[src/rtl/rv_regfile.sv]
// rv_regfile: integer register file with NREAD registered read ports, one
// write port with same-cycle write-to-read bypass, and an optional
// hardwired-zero register 0.
//
// The storage array has no reset. After reset, or when clear_in is pulsed,
// a clear sequencer writes zero to every register, one register per cycle.
// While this runs, ready_out is low and the read outputs are held at zero.
//
//   state    | meaning
//   ---------+-------------------------------------------------------------
//   ST_CLEAR | zeroing regs[r_clr_idx] each cycle; writes dropped, reads 0
//   ST_RUN   | normal operation: writes land, reads registered (stallable)
module rv_regfile #(
    parameter int  XLEN     = 32,
    parameter int  NREGS    = 32,
    parameter int  NREAD    = 2,
    parameter bit  ZERO_REG = 1'b1,
    localparam int ADDR_W   = $clog2(NREGS)
) (
    input  logic                    clk,
    input  logic                    reset_n_in,
    input  logic                    stall_in,
    input  logic                    clear_in,
    input  logic [NREAD*ADDR_W-1:0] rs_in,
    input  logic [ADDR_W-1:0]       rd_in,
    input  logic                    rd_write_in,
    input  logic [XLEN-1:0]         rd_value_in,
    output logic [NREAD*XLEN-1:0]   rs_value_out,
    output logic                    ready_out
);

    typedef enum logic {
        ST_CLEAR = 1'b0,
        ST_RUN   = 1'b1
    } state_t;

    state_t                  r_state;
    state_t                  w_state_nxt;
    logic [ADDR_W-1:0]       r_clr_idx;
    logic [ADDR_W-1:0]       w_clr_idx_nxt;
    logic [XLEN-1:0]         r_regs [NREGS];
    logic [NREAD*XLEN-1:0]   r_rs_value;
    logic [NREAD*XLEN-1:0]   w_rs_value_nxt;
    logic                    w_wr_ok;
    logic                    w_wr_en;

    // A write is meaningful unless it targets the hardwired-zero register;
    // it only lands while running.
    always_comb begin
        w_wr_ok = rd_write_in && !(ZERO_REG && (rd_in == '0));
        w_wr_en = (r_state == ST_RUN) && w_wr_ok;
    end

    // Next-state logic: walk the clear index to the last register, then run.
    always_comb begin
        w_state_nxt   = r_state;
        w_clr_idx_nxt = r_clr_idx;
        case (r_state)
            ST_CLEAR: begin
                w_clr_idx_nxt = r_clr_idx + ADDR_W'(1);
                if (r_clr_idx == ADDR_W'(NREGS - 1)) begin
                    w_state_nxt = ST_RUN;
                end
            end
            ST_RUN: begin
                if (clear_in) begin
                    w_state_nxt   = ST_CLEAR;
                    w_clr_idx_nxt = '0;
                end
            end
            default: begin
                w_state_nxt   = ST_CLEAR;
                w_clr_idx_nxt = '0;
            end
        endcase
    end

    // Read data selection. The zero register takes priority over bypass, and
    // bypass takes priority over the array. A stall leaves the previous value.
    always_comb begin
        w_rs_value_nxt = r_rs_value;
        if (r_state == ST_CLEAR) begin
            w_rs_value_nxt = '0;
        end else if (!stall_in) begin
            for (int k = 0; k < NREAD; k++) begin
                if (ZERO_REG && (rs_in[k*ADDR_W +: ADDR_W] == '0)) begin
                    w_rs_value_nxt[k*XLEN +: XLEN] = '0;
                end else if (w_wr_ok && (rd_in == rs_in[k*ADDR_W +: ADDR_W])) begin
                    w_rs_value_nxt[k*XLEN +: XLEN] = rd_value_in;
                end else begin
                    w_rs_value_nxt[k*XLEN +: XLEN] = r_regs[rs_in[k*ADDR_W +: ADDR_W]];
                end
            end
        end
    end

    // Control state and registered read outputs.
    always_ff @(posedge clk or negedge reset_n_in) begin
        if (!reset_n_in) begin
            r_state    <= ST_CLEAR;
            r_clr_idx  <= '0;
            r_rs_value <= '0;
        end else begin
            r_state    <= w_state_nxt;
            r_clr_idx  <= w_clr_idx_nxt;
            r_rs_value <= w_rs_value_nxt;
        end
    end

    // Storage array: deliberately unreset; the clear sequencer defines it.
    always_ff @(posedge clk) begin
        if (r_state == ST_CLEAR) begin
            r_regs[r_clr_idx] <= '0;
        end else if (w_wr_en) begin
            r_regs[rd_in] <= rd_value_in;
        end
    end

    assign rs_value_out = r_rs_value;
    assign ready_out    = (r_state == ST_RUN);

endmodule

[config.mk]
export PLATFORM = ihp-sg13g2
export DESIGN_NAME = rv_regfile
export DESIGN_NICKNAME = d
export VERILOG_FILES = /design/src/rtl/rv_regfile.sv
export SDC_FILE = /design/constraint.sdc
export NUM_CORES = 1
export LEC_CHECK = 0
export BUFFER_PORTS_ARGS = -buffer_cell sg13g2_buf_2
export CAP_MARGIN = 10
export CORE_MARGIN = 22
export CORE_UTILIZATION = 45
export DETAILED_ROUTE_END_ITERATION = 6
export GPL_TIMING_DRIVEN = 0
export PLACE_DENSITY_LB_ADDON = 0.1
export SYNTH_ARGS = -nofsm -noshare
export SYNTH_HDL_FRONTEND = slang
export SYNTH_SLANG_ARGS = --single-unit
[constraint.sdc]
create_clock -name clk -period 1.7 [get_ports clk]
set_input_delay 0.17 -clock clk [delete_from_list [all_inputs] [get_ports clk]]
set_output_delay 0.17 -clock clk [all_outputs]
set_load 0.02 [all_outputs]
==> results of run 1 <==
through the flow:
stage | cells | utilization, % | power (mW) | setup slack, ns
2_1_floorplan | 8286 | - | 63.5 | 0.420
3_3_place_gp | 8355 | 48.1 | 74.8 | -1.15
3_5_place_dp | 8930 | 49.6 | 77.8 | -2.36
4_1_cts | 9192 | 54.3 | 105 | -0.134
5_1_grt | 9203 | 54.6 | 110 | -0.159
6_report | 9207 | 54.6 | 107 | -0.321
worst min-delay path by stage:
stage / from / end / slack [ns] / depth (start not counted)
after global routing: rd_value_in[31] / r_regs[15][31]$_DFFE_PP_ / 0.19 / 6
after CTS: rd_value_in[31] / r_regs[15][31]$_DFFE_PP_ / 0.14 / 6
after global placement: r_regs[0][3]$_DFFE_PP_ / r_regs[0][3]$_DFFE_PP_ / 0.28 / 1
final: r_regs[0][12]$_DFFE_PP_ / r_regs[0][12]$_DFFE_PP_ / 0.29 / 1
after floorplan: reset_n_in / r_clr_idx[0]$_DFFE_PN0P_ / 0.27 / 0
after detailed placement: r_regs[0][19]$_DFFE_PP_ / r_regs[0][19]$_DFFE_PP_ / 0.28 / 1
cell families (layout without fill, tap and decap cells):
group / after synthesis / after routing / share of synthesized area, %
compound gates: 1836 / 1836 / 13.9
other cells: 1 / 1030 / 0.00570
xor+xnor: 13 / 13 / 0.148
buf+inv: 1596 / 2511 / 11.9
mux: 1031 / 1031 / 20.7
flops: 1094 / 1094 / 42.1
simple gates: 1692 / 1692 / 11.2
cells in the final DEF (no fill, tap or decap), drive strengths merged, types with 8 or more instances in the layout:
master and n:
xnor2 8, dfrbpq 1094, nand4 79, and2 26, mux4 384, tiehi 1024
nor3 35, nor2 585, buf 1834, and4 44, inv 676, nand2 451
a21oi 670, nor2b 170, nand3 154, and3 24, nand2b 26, a221oi 108
a22oi 104, or3 69, mux2 647, a21o 67, o21ai 887, nor4 21
cells in the mapped netlist (3+ instances only):
cell type / instances
sg13g2_xor2_1: 5
sg13g2_and2_1: 26
sg13g2_a21oi_2: 8
sg13g2_dfrbpq_1: 1094
sg13g2_nor4_1: 20
sg13g2_mux2_1: 647
sg13g2_buf_1: 451
sg13g2_a21oi_1: 662
sg13g2_nand3b_1: 3
sg13g2_or2_1: 3
sg13g2_nand3_1: 154
sg13g2_a22oi_1: 104
sg13g2_nor3_1: 33
sg13g2_a221oi_1: 108
sg13g2_mux4_1: 384
sg13g2_buf_4: 128
sg13g2_a21o_1: 66
sg13g2_and3_1: 23
sg13g2_or3_1: 69
sg13g2_nor2b_1: 169
sg13g2_buf_2: 186
sg13g2_and4_1: 44
sg13g2_nand4_1: 79
sg13g2_xnor2_1: 8
sg13g2_o21ai_1: 887
sg13g2_nand2b_1: 26
sg13g2_nand2_1: 451
sg13g2_nor2_1: 583
sg13g2_buf_8: 112
sg13g2_buf_16: 44
sg13g2_inv_1: 674
power by group:
group / switching (mW) / total (mW) / internal, mW
Clock: 9.16 / 25.9 / 16.7
Combinational: 21.9 / 38.1 / 16.1
Sequential: 3.36 / 43.4 / 40.0
Total: 34.4 / 107 / 72.9
critical path, delay by kind of cell:
family	cells	cell delay [ns]
AOI/OAI and AO/OA	3	1.15
buffers and inverters	5	0.75
and+or+nand+nor	1	0.24
per-layer routing:
| metal | GRT usage [%] | part of all wire, % | vias to the layer above |
|---|---|---|---|
| Metal1 | - | - | 29325 |
| Metal2 | 42.9 | 39 | 32958 |
| Metal5 | 1.94 | 3.3 | - |
| Metal4 | 6.09 | 15 | 706 |
| Metal3 | 32.6 | 43 | 5691 |
final cells by class:
type	count	share of cell area [%]
Clock buffer	195	5.76
Buffer	911	8.14
Clock inverter	1	0.00473
Inverter	675	2.40
Tie cell	1024	4.84
Multi-Input combinational cell	4572	38.2
Sequential cell	1094	34.9
Timing Repair Buffer	729	5.69
Antenna cell	6	0.0213
state kept, by name (all words and copies together) (netlist names):
| register | cells |
|---|---|
| rs_value_out | 64 |
| r_regs | 1024 |
| r_clr_idx | 5 |
| ready_out | 1 |
what timing repair did:
item                                   in CTS  in global routing
resized for setup                         707                155
endpoints found under the hold margin       1                  0
setup endpoints to repair                1094                750
setup buffers                              73                 13
pin swaps                                  64                 43
hold buffers                                1                  0
==> flow_metrics.tcl, run 1 <==
set metrics [dict create \
    fraction_of_layout_cells_with_a_size_suffix_above_1_pct 13.0 \
    dpl-instance-area_um2 140000 \
    drt-vias-per-instance 7.46 \
    capture_point_of_the_critical_path "rs_value_out[39]$_DFFE_PN0P_" \
    routed_wire_length_per_instance_um 59.0 \
    critPathRequiredTime_ns 2.02 \
    ff2ff_setup_slack_ns -0.18 \
    synthTopCellsByArea "sg13g2_dfrbpq_1, sg13g2_mux4_1, sg13g2_mux2_1" \
    gr_ovfl_total 0 \
    setup_total_negative_slack_ns -11.87 \
    run_status "finished, violations left" \
    hold_class "reg -> reg" \
    worst_setup_path_start_kind "primary input" \
    stdcell_area_um2 154000 \
    vias 68680 \
    worst_ep_arrival_time_ns 2.34 \
    start_util_pct 45.3 \
    cap_violations 0 \
    route.metal3.wl_um 236000 \
    io_port_bufs 69 \
    cts.sink_count 1094 \
    power_density_nw_per_um2 699 \
    clk_latency_worst_skew_pair_ns 0.45 \
    fp.dieH_um 576 \
    timing.critical_path.slowest_stage_cell "sg13g2_a221oi_1" \
    tightestPinTransition_ns 0.769 \
    report.final.slew_viol_count 0 \
    pin_count_of_the_biggest_net_entering_global_routing 17 \
    synth.top_cell.area_share_pct 42.1 \
    rsz_0062_raised_after_global_routing "yes" \
    drt_first_iter_violations 8560 \
    instance_count_of_the_mapped_netlist 7263 \
    num-fill-cells 15179 \
    syn_area_um2 127000 \
    multi_input_logic_area_um2 58600 \
    postSynthRegisterBits 1094 \
    worst_r2r_path_depth 4 \
    failed_checks "fanout limit, setup timing" \
    setup.worst_path.class "in -> reg" \
    syn_avg_cell_area_um2 17.5 \
    dominantRegCellSynth "sg13g2_dfrbpq_1" \
    worst_hold_slack_ns 0.285 \
    first_global_vias 62259 \
    critical_path_cell_by_cell "buf_8, buf_4, buf_4, and2_2, buf_2, buf_4, a22oi_1, a221oi_1, a21o_1" \
    ant_nets 0 \
    detail_route.first_pass.iterations 7 \
    areaGrowthSynthToFinish_pct 20.6 \
    total_routed_wire_length_on_the_metal2_layer_um 211000 \
    fanout_violations 1 \
    r2r_start "r_regs[22][8]$_DFFE_PP_" \
    dieArea_um2 332000 \
    clock_tree_from_tritoncts "built" \
    design.final.nets 9245 \
    grt_first_pass_wirelength_um 695000 \
    endpoint_kind "flip-flop" \
    post-route-drc-count 0 \
    worst_path_most_repeated_cell "sg13g2_buf_4" \
    die_outline_width_um 576 \
    detailed_place_hpwl_um 439000 \
    nWellTaps 0 \
    clk_path_buf_depth 4 \
    finalSetupViolCount 283 \
    relSlewSlack_pct 69.3 \
    crit-reg2reg-capture "rs_value_out[8]$_DFFE_PN0P_" \
    root_buffer "sg13g2_buf_16" \
    skew_ns 0.0188 \
    sequential_cell_area_um2 53600 \
    finalWirelength_um 544000 \
    path_max_fanout 8 \
    design.portCount 117 \
    post_route_clock_period_utilization_pct 119 \
    floorplan.core_area_um2 281000 \
    setup_ws_ns -0.321 \
    clk_pin_slew_ns 0.03 \
    gp_congestion 0.665 \
    hold_violation_total_from_the_final_report 0 \
    antenna_violations_before_repair 14 \
    synth.distinct_cells 40 \
    synth_warnings 1 \
    cpPeakStageDelay_ns 0.68 \
    critPathLaunch "rs_in[6]" \
    cts.htree.levels 5 \
    placement_rows 140 \
    synth_sequential_area_ratio_pct 42.1 \
    ir_worst_vdd_v 0.0224 \
    grt_util_all_layers_pct 20.6 \
    post_layout_min_period_ns 2.02 \
    metal4RoutedLength_um 79500 \
    clock.fmax_mhz 495 \
    leakage_nw 9100 \
    yosys.area.top_type "sg13g2_dfrbpq_1" \
    numCtsBuffers 186 \
]
(Power assumes the default switching activity.)
==> inputs of run 2 (changes only) <==
--- a/config.mk
+++ b/config.mk
@@ -12,6 +12,7 @@
 export DETAILED_ROUTE_END_ITERATION = 6
 export GPL_TIMING_DRIVEN = 0
 export PLACE_DENSITY_LB_ADDON = 0.1
+export RECOVER_POWER = 100
 export SYNTH_ARGS = -nofsm -noshare
 export SYNTH_HDL_FRONTEND = slang
 export SYNTH_SLANG_ARGS = --single-unit
==> run 2 against run 1 <==
Effect of this change: the run still ends with fanout limit, setup timing unresolved; setup slack is essentially flat; global-route usage did not move; die area unchanged; worst hold slack worse by 0.00056 ns; clock power about the same; sequential cell count unchanged; sequential share of layout area increased by 0.15 points; cell area fell by 0.44%; combinational power down 1%; critical endpoint is now rs_value_out[4]$_DFFE_PN0P_.
==> flow_metrics.tcl, run 2 (synthesized netlist as in run 1, its figures left out) <==
set metrics [dict create \
    stdcell_area_um2 153000 \
    clock_tree_from_tritoncts "built" \
    path_max_fanout 8 \
    registers.top_by_ff_count "r_regs" \
    skew_ns 0.0177 \
    power.net_switching_mw 34.4 \
    clk_path_buf_depth 4 \
    ir_worst_vdd_v 0.0221 \
    post_route_clock_period_utilization_pct 119 \
    drt_first_iter_violations 8626 \
    endpoint_kind "flip-flop" \
    ant_nets 0 \
    failed_checks "fanout limit, setup timing" \
    capture_point_of_the_critical_path "rs_value_out[4]$_DFFE_PN0P_" \
    tightestPinTransition_ns 0.776 \
    gr_ovfl_total 0 \
    hold_class "reg -> reg" \
    clock.fmax_mhz 495 \
    worst_ep_arrival_time_ns 2.34 \
    ff2ff_setup_slack_ns -0.20 \
    run_status "finished, violations left" \
    number_of_cells_traversed_by_the_worst_hold_path 1 \
    detailed_place_hpwl_um 439000 \
    leakage_nw 9110 \
    areaGrowthSynthToFinish_pct 20.1 \
    hold_violation_total_from_the_final_report 0 \
    design.final.nets 9245 \
    cap_violations 0 \
    max_reg_flops 1024 \
    fraction_of_layout_cells_with_a_size_suffix_above_1_pct 11.9 \
    crit-reg2reg-capture "rs_value_out[4]$_DFFE_PN0P_" \
    mostFrequentLayoutCell "sg13g2_dfrbpq_1" \
    antenna_violations_before_repair 14 \
    pin_count_of_the_biggest_net_entering_global_routing 17 \
    drt-vias-per-instance 7.46 \
    worst_r2r_path_depth 7 \
    design.portCount 117 \
    start_util_pct 45.3 \
    dieArea_um2 332000 \
    post-route-drc-count 0 \
    nWellTaps 0 \
    power_frac_comb_pct 35.2 \
    vias 68690 \
    critPathLaunch "rd_in[4]" \
    grt_first_pass_wirelength_um 695000 \
    finalSetupViolCount 814 \
    placement_rows 140 \
    clk_latency_worst_skew_pair_ns 0.45 \
    detail_route.first_pass.iterations 7 \
    fanout_violations 3 \
    dpl-instance-area_um2 140000 \
    relSlewSlack_pct 69.0 \
    setup_ws_ns -0.321 \
    root_buffer "sg13g2_buf_16" \
    worst_setup_path_start_kind "primary input" \
    numCtsBuffers 186 \
    finalWirelength_um 543000 \
    cts.sink_count 1094 \
    rsz_0062_raised_after_global_routing "yes" \
    critPathRequiredTime_ns 2.02 \
    first_global_vias 62259 \
    r2r_start "ready_out$_DFF_PN0_" \
    power_frac_seq_pct 40.6 \
    report.final.slew_viol_count 0 \
    fp.dieH_um 576 \
    most_frequent_cells_in_the_layout "sg13g2_dfrbpq_1, sg13g2_tiehi, sg13g2_o21ai_1, sg13g2_buf_1, sg13g2_inv_1" \
    gp_congestion 0.665 \
    postLayoutCoreUtil_pct 54.3 \
    clk_pin_slew_ns 0.03 \
    clock_power_share_pct 24.2 \
    setup.worst_path.class "in -> reg" \
    floorplan.core_area_um2 281000 \
    die_outline_width_um 576 \
    routed_wire_length_per_instance_um 59.0 \
    sw_frac_of_total_pct 32.2 \
    internal_power_mw 72.5 \
    post_layout_min_period_ns 2.02 \
    io_port_bufs 69 \
    power_density_nw_per_um2 699 \
    grt_util_all_layers_pct 20.6 \
    cts.htree.levels 5 \
]
-- run 2: cell types whose count changed in the layout (fill, tap and decap cells not counted) --
cell / previous run / this run
sg13g2_buf_16: 285 / 277
sg13g2_buf_1: 706 / 802
sg13g2_dfrbpq_1: 1068 / 1069
sg13g2_buf_2: 403 / 345
sg13g2_a21oi_1: 659 / 664
sg13g2_buf_8: 216 / 212
sg13g2_antennanp: 6 / 8
sg13g2_buf_4: 224 / 198
sg13g2_dfrbpq_2: 26 / 25
sg13g2_a21oi_2: 11 / 6
-- run 2: layer usage --
| layer | GRT usage, % | wire length [µm] |
|---|---|---|
| Metal5 | 1.94 | 17700 |
| Metal4 | 6.09 | 79500 |
| Metal2 | 42.9 | 211000 |
| Metal3 | 32.6 | 235000 |
-- run 2: how the worst min path moves through the flow --
stage                            startpoint  slack, ns                  endpoint
global placement     r_regs[0][3]$_DFFE_PP_       0.28    r_regs[0][3]$_DFFE_PP_
CTS                         rd_value_in[31]       0.14  r_regs[15][31]$_DFFE_PP_
global route                rd_value_in[31]       0.19  r_regs[15][31]$_DFFE_PP_
detailed placement  r_regs[0][19]$_DFFE_PP_       0.28   r_regs[0][19]$_DFFE_PP_
floorplan                        reset_n_in       0.27  r_clr_idx[0]$_DFFE_PN0P_
finish              r_regs[0][12]$_DFFE_PP_       0.28   r_regs[0][12]$_DFFE_PP_
-- run 2: metrics by stage --
step	hold slack [ns]	std cells	power [mW]	worst slack, ns	TNS [ns]
after floorplan	0.265	8286	63.5	0.420	0
after global placement	0.276	8355	74.8	-1.15	-105.06
after detailed placement	0.277	8930	77.8	-2.36	-936.47
after CTS	0.138	9192	105	-0.134	-0.270
after global routing	0.186	9204	109	-0.159	-58.49
final	0.285	9209	107	-0.321	-46.83
-- run 2: power groups by stage --
stage / Clock, mW / Sequential [mW] / Combinational [mW]
after detailed placement: 0 / 43.4 / 34.4
after global routing: 26.5 / 43.7 / 39.0
after CTS: 25.5 / 43.2 / 36.4
after global placement: 0 / 43.2 / 31.6
after floorplan: 0 / 42.2 / 21.4
final: 25.9 / 43.4 / 37.6
-- run 2: cell type report --
cell class | count | area, µm²
repair buffers | 729 | 8560
clock inverters | 1 | 7.26
multi-input cells | 4572 | 58600
plain buffers | 911 | 12000
clock buffers | 195 | 8850
inverters | 675 | 3690
tie cells | 1024 | 7430
fillers | 15273 | 128000
diodes | 8 | 43.5
flip-flops and latches | 1094 | 53600
-- run 2: critical path, stage by stage --
cell and delay [ns]:
sg13g2_buf_8 0.07, sg13g2_buf_2 0.17, sg13g2_nor3_2 0.15, sg13g2_a21oi_2 0.11, sg13g2_buf_4 0.10, sg13g2_buf_1 0.20
sg13g2_buf_1 0.24, sg13g2_buf_2 0.24, sg13g2_a221oi_1 0.62, sg13g2_a21o_1 0.25
-- run 2: what timing repair did --
| item | in CTS | in global routing |
|---|---|---|
| setup buffers | 73 | 13 |
| endpoints found under the hold margin | 1 | 0 |
| resized for setup | 707 | 155 |
| pin swaps | 64 | 43 |
| hold buffers | 1 | 0 |
| setup endpoints to repair | 1094 | 750 |
